`config.mk`:
```
export PLATFORM = ihp-sg13g2
export DESIGN_NAME = jk_stim_sequencer
export DESIGN_NICKNAME = d
export VERILOG_FILES = /design/src/rtl/jk_stim_sequencer.sv
export SDC_FILE = /design/constraint.sdc
export NUM_CORES = 1
export LEC_CHECK = 0
export BUFFER_PORTS_ARGS = -buffer_cell sg13g2_buf_2
export CAP_MARGIN = 10
export CORE_ASPECT_RATIO = 0.75
export CORE_UTILIZATION = 35
export DETAILED_ROUTE_END_ITERATION = 8
export GPL_TIMING_DRIVEN = 0
export SKIP_LAST_GASP = 1
export SLEW_MARGIN = 20
export SYNTH_ARGS = -nofsm -noshare
export SYNTH_HDL_FRONTEND = slang
export SYNTH_SLANG_ARGS = --single-unit
export TNS_END_PERCENT = 20
```
`constraint.sdc`:
```
create_clock -name clk -period 1.1 [get_ports clk]
set_input_delay 0.165 -clock clk [delete_from_list [all_inputs] [get_ports clk]]
set_output_delay 0.165 -clock clk [all_outputs]
set_load 0.05 [all_outputs]
```
`src/rtl/jk_stim_sequencer.sv`:
```
// jk_stim_sequencer: FIFO-fed JK command sequencer with read-back check.
// Define JK_SEQ_SELFCHECK_EN to enable the read-back compare logic.
module jk_stim_sequencer #(
  parameter int DEPTH = 4,
  parameter int GAP   = 0
) (
  input  logic       clk,
  input  logic       rst,
  input  logic       cmd_valid,
  output logic       cmd_ready,
  input  logic [1:0] cmd_op,
  output logic       j,
  output logic       k,
  input  logic       q_in,
  input  logic       q_bar_in,
  output logic       busy,
  output logic       done_pulse,
  output logic       exp_q,
  output logic       mismatch,
  output logic [7:0] err_count
);

  localparam int AW  = $clog2(DEPTH);
  localparam int GM1 = (GAP > 0) ? GAP - 1 : 0;
  localparam logic [AW:0]   FULL  = (AW+1)'(DEPTH);
  localparam logic [AW:0]   C_ONE = (AW+1)'(1);
  localparam logic [AW-1:0] P_ONE = AW'(1);

  localparam logic [1:0] IDLE  = 2'd0;
  localparam logic [1:0] DRIVE = 2'd1;
  localparam logic [1:0] CHECK = 2'd2;
  localparam logic [1:0] WAIT  = 2'd3;

  logic [1:0]    state;
  logic [1:0]    mem [DEPTH];
  logic [AW-1:0] wr_ptr;
  logic [AW-1:0] rd_ptr;
  logic [AW:0]   count;
  logic [3:0]    gap_cnt;
  logic          empty;
  logic          push;
  logic          pop;
  logic          go;

  assign empty     = (count == '0);
  assign cmd_ready = (count != FULL);
  assign push      = cmd_valid && cmd_ready;
  assign pop       = go && !empty;
  assign busy      = !empty || (state != IDLE);

  // States that may launch the next command this edge.
  always_comb begin
    go = 1'b0;
    unique case (state)
      IDLE:    go = 1'b1;
      CHECK:   go = (GAP == 0);
      WAIT:    go = (gap_cnt == 4'd0);
      default: go = 1'b0;
    endcase
  end

  always_ff @(posedge clk) begin
    if (push) mem[wr_ptr] <= cmd_op;
  end

  always_ff @(posedge clk or posedge rst) begin
    if (rst) begin
      wr_ptr <= '0;
      rd_ptr <= '0;
      count  <= '0;
    end else begin
      if (push) wr_ptr <= wr_ptr + P_ONE;
      if (pop)  rd_ptr <= rd_ptr + P_ONE;
      if (push && !pop)      count <= count + C_ONE;
      else if (pop && !push) count <= count - C_ONE;
    end
  end

  always_ff @(posedge clk or posedge rst) begin
    if (rst) begin
      state      <= IDLE;
      j          <= 1'b0;
      k          <= 1'b0;
      exp_q      <= 1'b0;
      done_pulse <= 1'b0;
      gap_cnt    <= '0;
    end else begin
      done_pulse <= 1'b0;
      j          <= 1'b0;
      k          <= 1'b0;
      if (pop) begin
        {j, k} <= mem[rd_ptr];
        state  <= DRIVE;
      end
      unique case (state)
        IDLE: ;
        DRIVE: begin
          state <= CHECK;
          // Reference model follows the same edge the flip-flop samples.
          unique case ({j, k})
            2'b01:   exp_q <= 1'b0;
            2'b10:   exp_q <= 1'b1;
            2'b11:   exp_q <= !exp_q;
            default: ;
          endcase
        end
        CHECK: begin
          done_pulse <= 1'b1;
          if (GAP > 0) begin
            state   <= WAIT;
            gap_cnt <= 4'(GM1);
          end else if (!pop) begin
            state <= IDLE;
          end
        end
        WAIT: begin
          if (!go)       gap_cnt <= gap_cnt - 4'd1;
          else if (!pop) state   <= IDLE;
        end
        default: state <= IDLE;
      endcase
    end
  end

`ifdef JK_SEQ_SELFCHECK_EN
  logic bad;
  assign bad = (q_in != exp_q) || (q_bar_in != !q_in);

  always_ff @(posedge clk or posedge rst) begin
    if (rst) begin
      mismatch  <= 1'b0;
      err_count <= '0;
    end else if (state == CHECK && bad) begin
      mismatch <= 1'b1;
      if (err_count != 8'hFF) err_count <= err_count + 8'd1;
    end
  end
`else
  logic unused_rb;
  assign unused_rb = q_in ^ q_bar_in;
  assign mismatch  = 1'b0;
  assign err_count = '0;
`endif

endmodule

```
* Word level (Yosys, flattened, before mapping)
Memories as Yosys holds them, arrays and structs flattened.
Index checks and enable logic that the tools add are counted.
** Word-level totals
- Register bits after elaboration :: 17
- Memories :: 1
- Bits in writable memories :: 8
- Bits of input ports :: 7
** Memories
- mem :: words 4, width 2, read ports 1, clocked after Yosys merged registers in 0, write ports 1, RTL line 35 : logic [1:0] mem [DEPTH];
** Cells by class
- Bitwise gates (word level) :: 1
- Reduce and logical (&&, ||, !) cells :: 18
- Add/sub/neg operators :: 5
- Mux-type cells :: 13
- Equality and inequality tests :: 7
** Operators with widths (number)
- 2-bit equality test (second input constant) :: 4
- 2-bit two-way mux :: 3
- 3-bit two-way mux :: 2
- 2-bit one-hot mux with 3 select lines :: 1
- 1-bit two-way mux :: 5
- 2-bit by 1-bit adder with 2-bit output (second input constant) :: 2
- 2-bit by 1-bit equality test with 1-bit output (second input constant) :: 2
- 1-bit logical AND :: 4
- 1-bit logical NOT :: 4
- 4-bit logical NOT :: 1
- 2-bit AND reduction :: 2
- 2-bit nonzero test :: 2
- 4-bit by 1-bit subtractor with 4-bit output (second input constant) :: 1
- 3-bit by 1-bit adder with 3-bit output (second input constant) :: 1
- 3-bit logical NOT :: 1
- 3-bit inequality test (second input constant) :: 1
- 1-bit one-hot mux with 3 select lines :: 1
- 3-bit nonzero test :: 1
- 3-bit by 1-bit subtractor with 3-bit output (second input constant) :: 1
- 2-bit logical NOT :: 1
- 1-bit one-hot mux with 2 select lines :: 1
- 2-bit OR reduction :: 1
- 1-bit logical OR :: 1
- 1-bit inverter :: 1

* Logic depth before layout (Yosys ltp)
Gate-level depths: netlist (run 1).
- Depth in word-level cells :: 8
- Depth in mapped cells :: 5
- Gate-level depth less buffers :: 5

* Least setup slack after synthesis (run 1)
Ideal clock, no wire load.
- Kind :: register to output
- Start point :: reg count[0]
- End point :: out busy
- Required time :: 0.935 ns
- Cell stages (with the launch flop) :: 4
- Setup slack :: 0.021 ns
- Path buffers :: 1
- Arrival time :: 0.914 ns
- Cells stage by stage :: dfrbpq_1 > buf_8 > nor3_1 > nand3_1
** Between the ends
- Longest elaborated chain between the ends :: 3
** RTL lines
- start, declared :: RTL line 38 : logic [AW:0] count;
- start signal, assigned :: RTL line 74 : if (push && !pop) count <= count + C_ONE;
- start signal, assigned :: RTL line 75 : else if (pop && !push) count <= count - C_ONE;
- 3-bit logical NOT :: RTL line 45 : assign empty = (count == '0);
- 1-bit logical NOT :: RTL line 49 : assign busy = !empty || (state != IDLE);
- 1-bit logical OR :: RTL line 49
- end, declared :: RTL line 16 : output logic busy,
No other way between the ends.

* Final worst setup path (run 1)
- Start point :: reg gap_cnt[0]
- End point :: reg count[1]
** Between the ends
- Longest elaborated chain between the ends :: 6
- Elaborated cells between the ends (all ways) :: 8
** RTL lines
- start, declared :: RTL line 39 : logic [3:0] gap_cnt;
- start signal, assigned :: RTL line 111 : gap_cnt <= 4'(GM1);
- start signal, assigned :: RTL line 117 : if (!go) gap_cnt <= gap_cnt - 4'd1;
- 4-bit logical NOT (*) :: RTL line 57 : WAIT: go = (gap_cnt == 4'd0);
- 1-bit one-hot mux with 2 select lines (*) :: RTL line 54 : unique case (state)
- 1-bit logical AND (*) :: RTL line 48 : assign pop = go && !empty;
- 1-bit logical NOT
- 1-bit logical AND :: RTL line 74
- 3-bit two-way mux / 2-bit nonzero test (equally long branches)
Mark *: on every way between the ends. The rest lies on a longest branch, timed or not.
A chain may end at the register's enable or synchronous reset.

==> flow_summary_export.csv, run 1 <==
group,metric,value,unit
worst_setup_path,crit_path_start,"gap_cnt[0]",
drt,route.antenna.remaining_nets,0,
place,place_worst_setup_slack,-0.0754,ns
die,die_area,13100,sq um
cts,worst_skew_pair.late_latency,0.19,ns
timing,fin_worst_skew,0.00330,ns
timing,timing.fmax,976,MHz
pwr,net-switching-power,938,uW
synthesis,yosys.area.top_type_share,55.7,%
final_layout,layout_commonest_cell,"sg13g2_dfrbpq_1",
place,io_buffers,10,
synthesis,yosys_warnings,1,
pwr,peakVddDrop,8.37,mV
worst_hold_path,hold-path-cell-count,2,
flow_run,maximum_capacitance_violations,0,
global_routing,grt_pass1_vias,842,
drt,via_count,817,
cts,clk_root_buffer_cell,"sg13g2_buf_4",
worst_setup_path,crit_type,"register to register",
timing,tightestPinTransition,0.224,ns
global_routing,number_of_antenna_violations_at_the_first_check_in_global_routing,0,
timing,relSlewSlack,91.1,%
drt,drc_markers,0,
pwr,power.share.sequential,57.2,%
synthesis,synth_area_per_inst,19.3,sq um
timing,period_needed,1.03,ns
worst_setup_path,worst-r2r-cell-count,5,
worst_setup_path,worstPathCellList,"nor4_2 > buf_1 > a21oi_1 > a221oi_1 > a21oi_1",
final_layout,antenna_cells,0,
worst_setup_path,path_max_fanout,6,
global_routing,grt_use_total,3.66,%
synthesis,synth_top_flop_cell,"sg13g2_dfrbpq_1",
cts,clkSlewWorstSetupHoldPaths,0.05,ns
die,chipHeight,104,um
worst_hold_path,min_delay_startpoint,"cmd_op[0]",
worst_hold_path,hold-path-endpoint,"mem[3][0]",
die,core_area,5860,sq um
worst_setup_path,end_kind,"register",
die,die_w,127,um
synthesis,combinational_family_with_the_most_area_after_synthesis,"simple AND/OR/NAND/NOR gates",
timing,grt_setup_unrepaired,"yes",
synthesis,synth_compound_area_share,8.33,%
pwr,netSwitchingFraction,27.2,%
die,initial_core_util,37.5,%
status,outcome,"finished clean",
cts,cts-buffers-inserted,5,
final_layout,final_net_count,162,
timing,slew_violations,0,
die,tap_cell_count,0,
worst_setup_path,timing.critical_path.arrival,1.10,ns
drt,route.detailed.vias_per_inst,5.24,
timing,fanout_violations,0,
synthesis,gate_count_post_synth,114,
synthesis,synth_area_leaders,"sg13g2_dfrbpq_1 (56%), sg13g2_mux2_1 (7.4%), sg13g2_mux4_1 (3.5%)",
place,place_congestion,0.454,
worst_setup_path,slowest_stage,"sg13g2_dfrbpq_1",
synthesis,yosysSeqAreaShare,55.7,%
final_layout,final_layout_size_suffix_gt1_share,16.0,%
synthesis,count_of_unique_library_cells_instantiated_by_yosys,30,
timing,hold_viol,0,
synthesis,syn-cell-area,2200,sq um
global_routing,globalRouteOverflowTotal,0,
cts,hold_bufs_inserted_after_cts,0,
final_layout,layout.filler_cells,355,
timing,fin_tns_setup,0,ns
worst_setup_path,minimum_setup_slack_among_reg_to_reg_paths,0.07,ns
pwr,p_leak,216,nW
cts,cts_max_level,2,
global_routing,wire_length_of_the_first_global_routing_pass,5240,um
drt,wire_per_inst,20.6,um
synthesis,synth_xor_xnor_area_share,2.64,%
synthesis,synth.ff_latch_count,25,
drt,first_pass_iters,4,
worst_setup_path,crit-reg2reg-capture,"count[1]",
synthesis,synth.largest_area_cell,"sg13g2_dfrbpq_1",
timing,finalWorstSetupSlack,0.0749,ns
pwr,power.density_cell_area,1330,nW/um^2
drt,detail_route.wirelength,3220,um
worst_setup_path,worst_path_largest_cell_delay,0.22,ns
cts,cts_buffer_depth,2,
final_layout,layout.cells.most_common_list,"sg13g2_dfrbpq_1 (24), sg13g2_buf_1 (18), sg13g2_inv_1 (13)",
die,io_pins,22,
worst_hold_path,hold_class,"primary input to register",
worst_setup_path,worst_ep_required_time,1.17,ns
worst_setup_path,r2r-start,"gap_cnt[0]",
timing,layout_worst_path_cycle_share,93.2,%
global_routing,grt_start_max_net_pins,9,
pwr,power_frac_comb,32.1,%
worst_setup_path,path_common_cell,"sg13g2_a21oi_1",
pwr,internal_power,2.51,mW
cts,cts.sinks,25,
cts,cts_tree,"built",
die,row_count,17,
worst_setup_path,startpoint_class_of_the_critical_path,"register",
final_layout,share_of_the_core_filled_with_cells_in_the_final_layout,44.3,%
drt,drt-initial-drc-count,46,
timing,timing.final.setup_violations,0,
synthesis,post_synth_mux_area_share,10.9,%
synthesis,fraction_of_the_mapped_netlist_area_in_simple_logic_gates,14.8,%
final_layout,layout_area_overhead,18.2,%
pwr,clock_power_share,10.7,%
place,place.detailed.hpwl,2440,um
state kept, by name, indices dropped and copies added, names as in the netlist:
register    cells
count           3
rd_ptr          2
wr_ptr          2
exp_q           1
k               1
j               1
state           2
gap_cnt         4
mem             8
done_pulse      1
synth_stat cells, types with 3 or more instances:
library cell / n
sg13g2_nand3_1: 6
sg13g2_dfrbpq_1: 25
sg13g2_nor3_1: 4
sg13g2_nor2_1: 7
sg13g2_nor2b_1: 3
sg13g2_nand2_1: 3
sg13g2_mux2_1: 9
sg13g2_a21oi_1: 7
sg13g2_buf_1: 9
sg13g2_o21ai_1: 4
sg13g2_inv_1: 10
sg13g2_and3_1: 3
routing by layer:
layer	track usage [%]	wire, um	vias to the layer above
Metal2	9.05	1760	338
Metal1	-	-	468
Metal4	0	61	0
Metal3	5.93	1400	11
Metal5	0	0	-
cells by family after synthesis:
logic type	count (synthesis)
DFF	25
buffers and inverters	21
and+or+nand+nor	34
other	2
muxes	11
AOI/OAI and AO/OA	17
xor gates and xnor gates	4
how the worst max path moves through the flow:
stage / endpoint / slack (ns)
floorplan: busy / 0.02
detailed placement: mem[1][0] / -0.08
global placement: count[0] / 0.06
global route: busy / -0.02
CTS: busy / 0.006
finish: count[1] / 0.07
area by class of cell:
cell class	count	area (sq um)	share of cell area (%)
tie cells	17	123	4.75
clock inverters	3	16.3	0.628
flip-flops and latches	25	1230	47.2
repair buffers	20	216	8.31
inverters	11	65.3	2.51
multi-input cells	66	813	31.3
clock buffers	5	72.6	2.79
plain buffers	9	65.3	2.51
what timing repair did:
action,4_1_cts,5_1_grt
pin swaps,1,3
endpoints found under the setup margin,11,12
setup buffers,2,4
resized for setup,3,6
hold endpoints to repair,0,0
through the flow:
step | instance area, sq um | hold slack (ns) | instances | power, mW
floorplan | 2310 | 0.265 | 129 | 2.77
global placement | 2400 | 0.284 | 139 | 2.96
detailed placement | 2430 | 0.295 | 143 | 3.01
CTS | 2540 | 0.173 | 153 | 3.41
global route | 2600 | 0.176 | 156 | 3.65
finish | 2600 | 0.184 | 156 | 3.45
power groups by stage:
stage | Sequential, mW | Clock (mW) | Combinational, mW
global placement | 1.97 | 0 | 0.996
finish | 1.97 | 0.369 | 1.11
detailed placement | 1.97 | 0 | 1.04
floorplan | 2.02 | 0 | 0.747
global route | 2.01 | 0.424 | 1.22
CTS | 1.96 | 0.387 | 1.06
worst max-delay path: cells and delay by family, from the launching register on:
| family | cells | cell delay, ns |
|---|---|---|
| flip-flops | 1 | 0.22 |
| AND/OR/NAND/NOR | 1 | 0.20 |
| AO/OA/AOI/OAI | 3 | 0.35 |
| buffers and inverters | 1 | 0.12 |
(Power assumes the default switching activity.)
==> inputs of run 2 (changes only) <==
ABC_AREA = 1   (was default)
CELL_PAD_IN_SITES_DETAIL_PLACEMENT = 1   (was default)
CELL_PAD_IN_SITES_GLOBAL_PLACEMENT = 2   (was default)
PLACE_DENSITY_LB_ADDON = 0.1   (was default)
==> run 2 against run 1 <==
  * Total power fell by 9.1%
  * Sequential share of layout area rose by 2.4 points
  * Sequential cell count did not move
  * Largest cell class unchanged
  * Largest power group unchanged
  * Critical path type unchanged
  * Clock skew rose by 0.0017 ns
==> flow_summary_export.csv, run 2 <==
group,metric,value,unit
timing,fin_worst_skew,0.00500,ns
flow_run,maximum_capacitance_violations,0,
drt,route.detailed.vias_per_inst,4.99,
die,die_w,126,um
global_routing,grt_pass1_vias,961,
timing,period_needed,1.04,ns
final_layout,layout.cells.most_common_list,"sg13g2_dfrbpq_1 (25), sg13g2_inv_1 (21), sg13g2_nand2_1 (13)",
cts,worst_skew_pair.late_latency,0.20,ns
cts,hold_bufs_inserted_after_cts,0,
pwr,power.density_cell_area,1270,nW/um^2
place,place.detailed.hpwl,2800,um
place,io_buffers,10,
synthesis,gate_count_post_synth,133,
die,row_count,17,
drt,drc_markers,0,
pwr,peakVddDrop,9.40,mV
synthesis,synth_area_leaders,"sg13g2_dfrbpq_1 (57%), sg13g2_xnor2_1 (5.4%), sg13g2_nand2_1 (4.7%)",
synthesis,count_of_unique_library_cells_instantiated_by_yosys,20,
pwr,p_leak,200,nW
timing,timing.fmax,961,MHz
die,die_area,12900,sq um
drt,detail_route.wirelength,3500,um
timing,timing.final.setup_violations,0,
worst_setup_path,timing.critical_path.arrival,1.10,ns
timing,fanout_violations,0,
final_layout,layout.filler_cells,428,
timing,post_route_hold_slack,0.213,ns
pwr,net-switching-power,920,uW
final_layout,antenna_cells,0,
cts,cts.sinks,25,
cts,cts_max_level,2,
die,io_pins,22,
final_layout,final_layout_size_suffix_gt1_share,16.6,%
die,chipHeight,103,um
final_layout,layout_commonest_cell,"sg13g2_dfrbpq_1",
synthesis,ys_top_cells_by_count,"sg13g2_dfrbpq_1 (25), sg13g2_inv_1 (18), sg13g2_nand2_1 (14), sg13g2_o21ai_1 (11), sg13g2_nand3_1 (10)",
pwr,post-layout-total-power,3.14,mW
pwr,power_frac_comb,29.1,%
drt,first_pass_iters,2,
worst_setup_path,end_kind,"register",
final_layout,finish.instance_area,2470,sq um
drt,via_count,844,
global_routing,grt_start_max_net_pins,9,
pwr,internal_power,2.21,mW
global_routing,number_of_antenna_violations_at_the_first_check_in_global_routing,0,
timing,slew_violations,0,
die,initial_core_util,37.1,%
global_routing,wire_length_of_the_first_global_routing_pass,5750,um
final_layout,share_of_the_core_filled_with_cells_in_the_final_layout,42.6,%
timing,fin_tns_setup,0,ns
place,postPlaceCellArea,2370,sq um
synthesis,synth_top_flop_cell,"sg13g2_dfrbpq_1",
synthesis,synth_area_per_inst,16.2,sq um
timing,grt_setup_unrepaired,"yes",
pwr,power.share.sequential,58.9,%
worst_setup_path,path_max_fanout,5,
global_routing,globalRouteOverflowTotal,0,
status,outcome,"finished clean",
cts,cts_buffer_depth,2,
final_layout,largest_registers_in_the_final_layout,"mem (8), gap_cnt (4), count (3)",
cts,clk_root_buffer_cell,"sg13g2_buf_4",
synthesis,yosys.area.top_type_share,56.9,%
place,place_congestion,0.502,
final_layout,final_net_count,175,
synthesis,post-synth-top-count-cell,"sg13g2_dfrbpq_1",
drt,wire_per_inst,20.7,um
worst_setup_path,crit_type,"register to register",
final_layout,largest_register,"mem",
worst_setup_path,startpoint_class_of_the_critical_path,"register",
pwr,clock_power_share,12.0,%
pwr,netSwitchingFraction,29.3,%
drt,route.antenna.remaining_nets,0,
synthesis,synth.largest_area_cell,"sg13g2_dfrbpq_1",
timing,hold_viol,0,
synthesis,synth.ff_latch_count,25,
worst_hold_path,hold_class,"primary input to register",
synthesis,yosys_warnings,1,
die,tap_cell_count,0,
timing,relSlewSlack,90.9,%
cts,clkSlewWorstSetupHoldPaths,0.05,ns
final_layout,largest_register_ffs,8,
timing,tightestPinTransition,0.229,ns
drt,drt-initial-drc-count,12,
worst_setup_path,worst_ep_required_time,1.16,ns
cts,cts_tree,"built",
timing,layout_worst_path_cycle_share,94.6,%
final_layout,layout_area_overhead,14.8,%
cts,cts-buffers-inserted,5,
die,core_area,5800,sq um
synthesis,syn-cell-area,2150,sq um
global_routing,grt_use_total,4.10,%
synthesis,yosysSeqAreaShare,56.9,%
## run 2: changes by cell type after synthesis, moves of 3 or more
| cell | change |
|---|---|
| sg13g2_and3_1 | -3 |
| sg13g2_inv_1 | +8 |
| sg13g2_mux2_1 | -9 |
| sg13g2_nand2_1 | +11 |
| sg13g2_nand2_2 | +6 |
| sg13g2_nand2b_1 | +4 |
| sg13g2_nand3_1 | +4 |
| sg13g2_nor3_1 | -4 |
| sg13g2_o21ai_1 | +7 |
| sg13g2_xnor2_1 | +6 |
## run 2: routing by layer
metal	track usage [%]	routed length (um)	vias to the layer above
Metal5	0	0	-
Metal4	0	10	0
Metal3	7.37	1770	4
Metal2	9.20	1730	360
Metal1	-	-	480
## run 2: what timing repair did
action | in CTS | in global routing
endpoints found under the hold margin | 0 | 0
setup buffers | 0 | 1
resized for setup | 0 | 2
endpoints found under the setup margin | 0 | 5
## run 2: path summary, 6_finish.rpt
check / from / to / slack (ns) / cells past startpoint
min: cmd_op[1] / mem[0][1] / 0.21 / 3
max: count[0] / mem[1][0] / 0.06 / 6
min in group asynchronous: rst / k / 0.24 / 2
min reg2reg: gap_cnt[3] / gap_cnt[3] / 0.28 / 2
max reg2reg: count[0] / mem[1][0] / 0.06 / 6
max in group asynchronous: rst / exp_q / 0.30 / 4
## run 2: cell type report
cell class	count	area (sq um)	area share, %
multi-input combinational	76	724	29.3
buffer	10	79.8	3.23
clock buffer	5	72.6	2.94
tie	17	123	4.99
sequential	25	1220	49.6
clock inverter	3	16.3	0.661
timing repair buffer	13	118	4.77
inverter	20	112	4.55
## run 2: critical path, cell delays in order (launching register included)
cell             delay, ns
sg13g2_dfrbpq_1       0.22
sg13g2_nor2_2         0.08
sg13g2_nand2_2        0.04
sg13g2_nand2_2        0.09
sg13g2_nor2_1         0.19
sg13g2_nand2_1        0.16
sg13g2_o21ai_1        0.12
## run 2: kinds of logic after synthesis
| logic type | after synthesis | synth area share [%] |
|---|---|---|
| AOI/OAI and AO/OA | 20 | 8.68 |
| xor gates and xnor gates | 9 | 6.07 |
| buffers and inverters | 30 | 8.94 |
| DFF | 25 | 56.9 |
| other | 2 | 0.675 |
| and+or+nand+nor | 47 | 18.7 |
## run 2: power by group through the flow
stage          clock network [mW]  registers (mW)  logic, mW
2_1_floorplan                   0            1.94      0.599
4_1_cts                     0.387            1.85      0.915
6_report                    0.376            1.85      0.913
3_3_place_gp                    0            1.86      0.880
3_5_place_dp                    0            1.87      0.903
5_1_grt                     0.414            1.87       1.04
## run 2: stage by stage
stage,worst slack (ns),instances
2_1_floorplan,0.122,148
3_3_place_gp,0.124,158
3_5_place_dp,0.0787,160
4_1_cts,0.0238,168
5_1_grt,-0.0511,169
6_report,0.0599,169
==> inputs of run 3 (changes only) <==
BUFFER_PORTS_ARGS = -buffer_cell sg13g2_buf_4   (was -buffer_cell sg13g2_buf_2)
MAX_ROUTING_LAYER = Metal4   (was default)
==> run 3 against run 2 <==
  * Clock-buffer cell count stayed put
  * Routed wire length down 3.4%
  * Via count fell by 0.71%
  * Maximum frequency is 0.99% higher
  * Worst hold slack lost 0.020 ns
  * Critical path type is now register to output port
  * Critical endpoint is now busy
  * Highest routed layer unchanged
==> flow_summary_export.csv, run 3 (same netlist as run 2, synthesis figures left out) <==
group,metric,value,unit
timing,slew_violations,0,
final_layout,layout_area_overhead,17.6,%
worst_hold_path,hold_class,"primary input to register",
final_layout,largest_register_ffs,8,
pwr,power.density_cell_area,1250,nW/um^2
place,place_worst_setup_slack,0.0758,ns
status,outcome,"finished clean",
timing,fin_tns_setup,0,ns
final_layout,layout.cells.most_common_list,"sg13g2_dfrbpq_1 (25), sg13g2_inv_1 (21), sg13g2_buf_4 (16)",
drt,first_pass_iters,3,
drt,drc_markers,0,
worst_setup_path,worst-r2r-cell-count,8,
final_layout,layout_commonest_cell,"sg13g2_dfrbpq_1",
worst_setup_path,startpoint_class_of_the_critical_path,"register",
cts,cts_tree,"built",
cts,cts-buffers-inserted,5,
die,die_w,126,um
worst_setup_path,timing.critical_path.arrival,0.86,ns
final_layout,antenna_cells,0,
worst_setup_path,end_kind,"output port",
cts,cts_buffer_depth,2,
cts,clkSlewWorstSetupHoldPaths,0.05,ns
pwr,power_frac_comb,30.0,%
worst_setup_path,crit_end,"busy",
timing,hold_viol,0,
global_routing,grt_pass1_vias,953,
pwr,clock_power_share,11.8,%
worst_setup_path,path_max_fanout,4,
global_routing,number_of_antenna_violations_at_the_first_check_in_global_routing,0,
cts,clk_root_buffer_cell,"sg13g2_buf_4",
timing,finalWorstSetupSlack,0.0701,ns
final_layout,final_layout_size_suffix_gt1_share,15.8,%
die,die_area,12900,sq um
final_layout,instances_no_fill,171,
drt,route.antenna.remaining_nets,0,
timing,fanout_violations,0,
timing,relSlewSlack,90.9,%
timing,timing.final.setup_violations,0,
global_routing,globalRouteOverflowTotal,0,
worst_setup_path,r2r-start,"count[1]",
die,chipHeight,103,um
worst_setup_path,worst_ep_required_time,0.94,ns
worst_setup_path,crit-reg2reg-capture,"count[2]",
die,tap_cell_count,0,
final_layout,share_of_the_core_filled_with_cells_in_the_final_layout,43.6,%
cts,worst_skew_pair.late_latency,0.19,ns
pwr,power.share.sequential,58.2,%
drt,wire_per_inst,19.8,um
drt,drt-initial-drc-count,16,
cts,cts.sinks,25,
timing,tightestPinTransition,0.229,ns
place,place_congestion,0.624,
place,io_buffers,10,
final_layout,largest_register,"mem",
drt,via_count,838,
global_routing,grt_start_max_net_pins,9,
global_routing,wire_length_of_the_first_global_routing_pass,5490,um
final_layout,layout.filler_cells,419,
final_layout,footprint_of_the_multi_input_gates,720,sq um
die,initial_core_util,37.1,%
timing,period_needed,1.03,ns
pwr,peakVddDrop,6.28,mV
cts,cts_resized,0,
pwr,netSwitchingFraction,28.8,%
cts,hold_bufs_inserted_after_cts,0,
place,place.detailed.hpwl,2680,um
flow_run,maximum_capacitance_violations,0,
pwr,internal_power,2.26,mW
timing,layout_worst_path_cycle_share,93.6,%
place,placed_cells_incl_taps,160,
final_layout,final_net_count,177,
worst_setup_path,minimum_setup_slack_among_reg_to_reg_paths,0.11,ns
pwr,p_leak,199,nW
pwr,net-switching-power,914,uW
worst_setup_path,crit_type,"register to output port",
worst_setup_path,crit_path_start,"count[1]",
timing,fin_worst_skew,0.00233,ns
die,io_pins,22,
timing,timing.fmax,971,MHz
drt,detail_route.wirelength,3390,um
drt,route.detailed.vias_per_inst,4.90,
die,row_count,17,
global_routing,grt_use_total,5.46,%
final_layout,largest_registers_in_the_final_layout,"mem (8), gap_cnt (4), count (3)",
cts,cts_max_level,2,
final_layout,seq_area,1220,sq um
die,core_area,5800,sq um
[run 3: worst max-delay path, cell delays in order (launching register included)]
cell and delay (ns):
sg13g2_dfrbpq_1 0.20, sg13g2_nor2_2 0.12, sg13g2_nand2_2 0.09, sg13g2_inv_1 0.05, sg13g2_nand3_1 0.08, sg13g2_buf_4 0.12
[run 3: power groups by stage]
stage               clock network, mW  registers (mW)  logic, mW
CTS                             0.395            1.85      0.944
finish                          0.375            1.85      0.952
floorplan                           0            1.94      0.599
global placement                    0            1.86      0.920
detailed placement                  0            1.87      0.935
global route                    0.420            1.87       1.07
[run 3: area by class of cell]
class	instances	share of cell area, %
multi-input cells	76	28.5
tie cells	17	4.87
clock inverters	3	0.645
repair buffers	15	7.17
plain buffers	10	3.15
flip-flops and latches	25	48.4
clock buffers	5	2.87
inverters	20	4.44
[run 3: layer usage]
metal | track usage (%) | wire length (um)
Metal3 | 7.31 | 1760
Metal5 | - | 0
Metal4 | 0 | 15
Metal2 | 8.47 | 1610
[run 3: worst min-delay path by stage]
| stage | depth (start not counted) | end | from |
|---|---|---|---|
| finish | 3 | wr_ptr[0] | cmd_valid |
| global route | 3 | wr_ptr[0] | cmd_valid |
| CTS | 3 | wr_ptr[0] | cmd_valid |
| detailed placement | 2 | gap_cnt[3] | gap_cnt[3] |
| global placement | 2 | gap_cnt[3] | gap_cnt[3] |
| floorplan | 2 | gap_cnt[3] | gap_cnt[3] |
[run 3: timing repair]
item,4_1_cts,5_1_grt
endpoints found under the setup margin,0,3
endpoints found under the hold margin,0,0
setup buffers,0,3
[run 3: through the flow]
stage               hold WS (ns)  total power, mW  area (sq um)
floorplan                  0.246             2.54          2260
global placement           0.254             2.78          2410
detailed placement         0.262             2.80          2420
CTS                        0.195             3.19          2510
global route               0.197             3.36          2530
finish                     0.193             3.17          2530
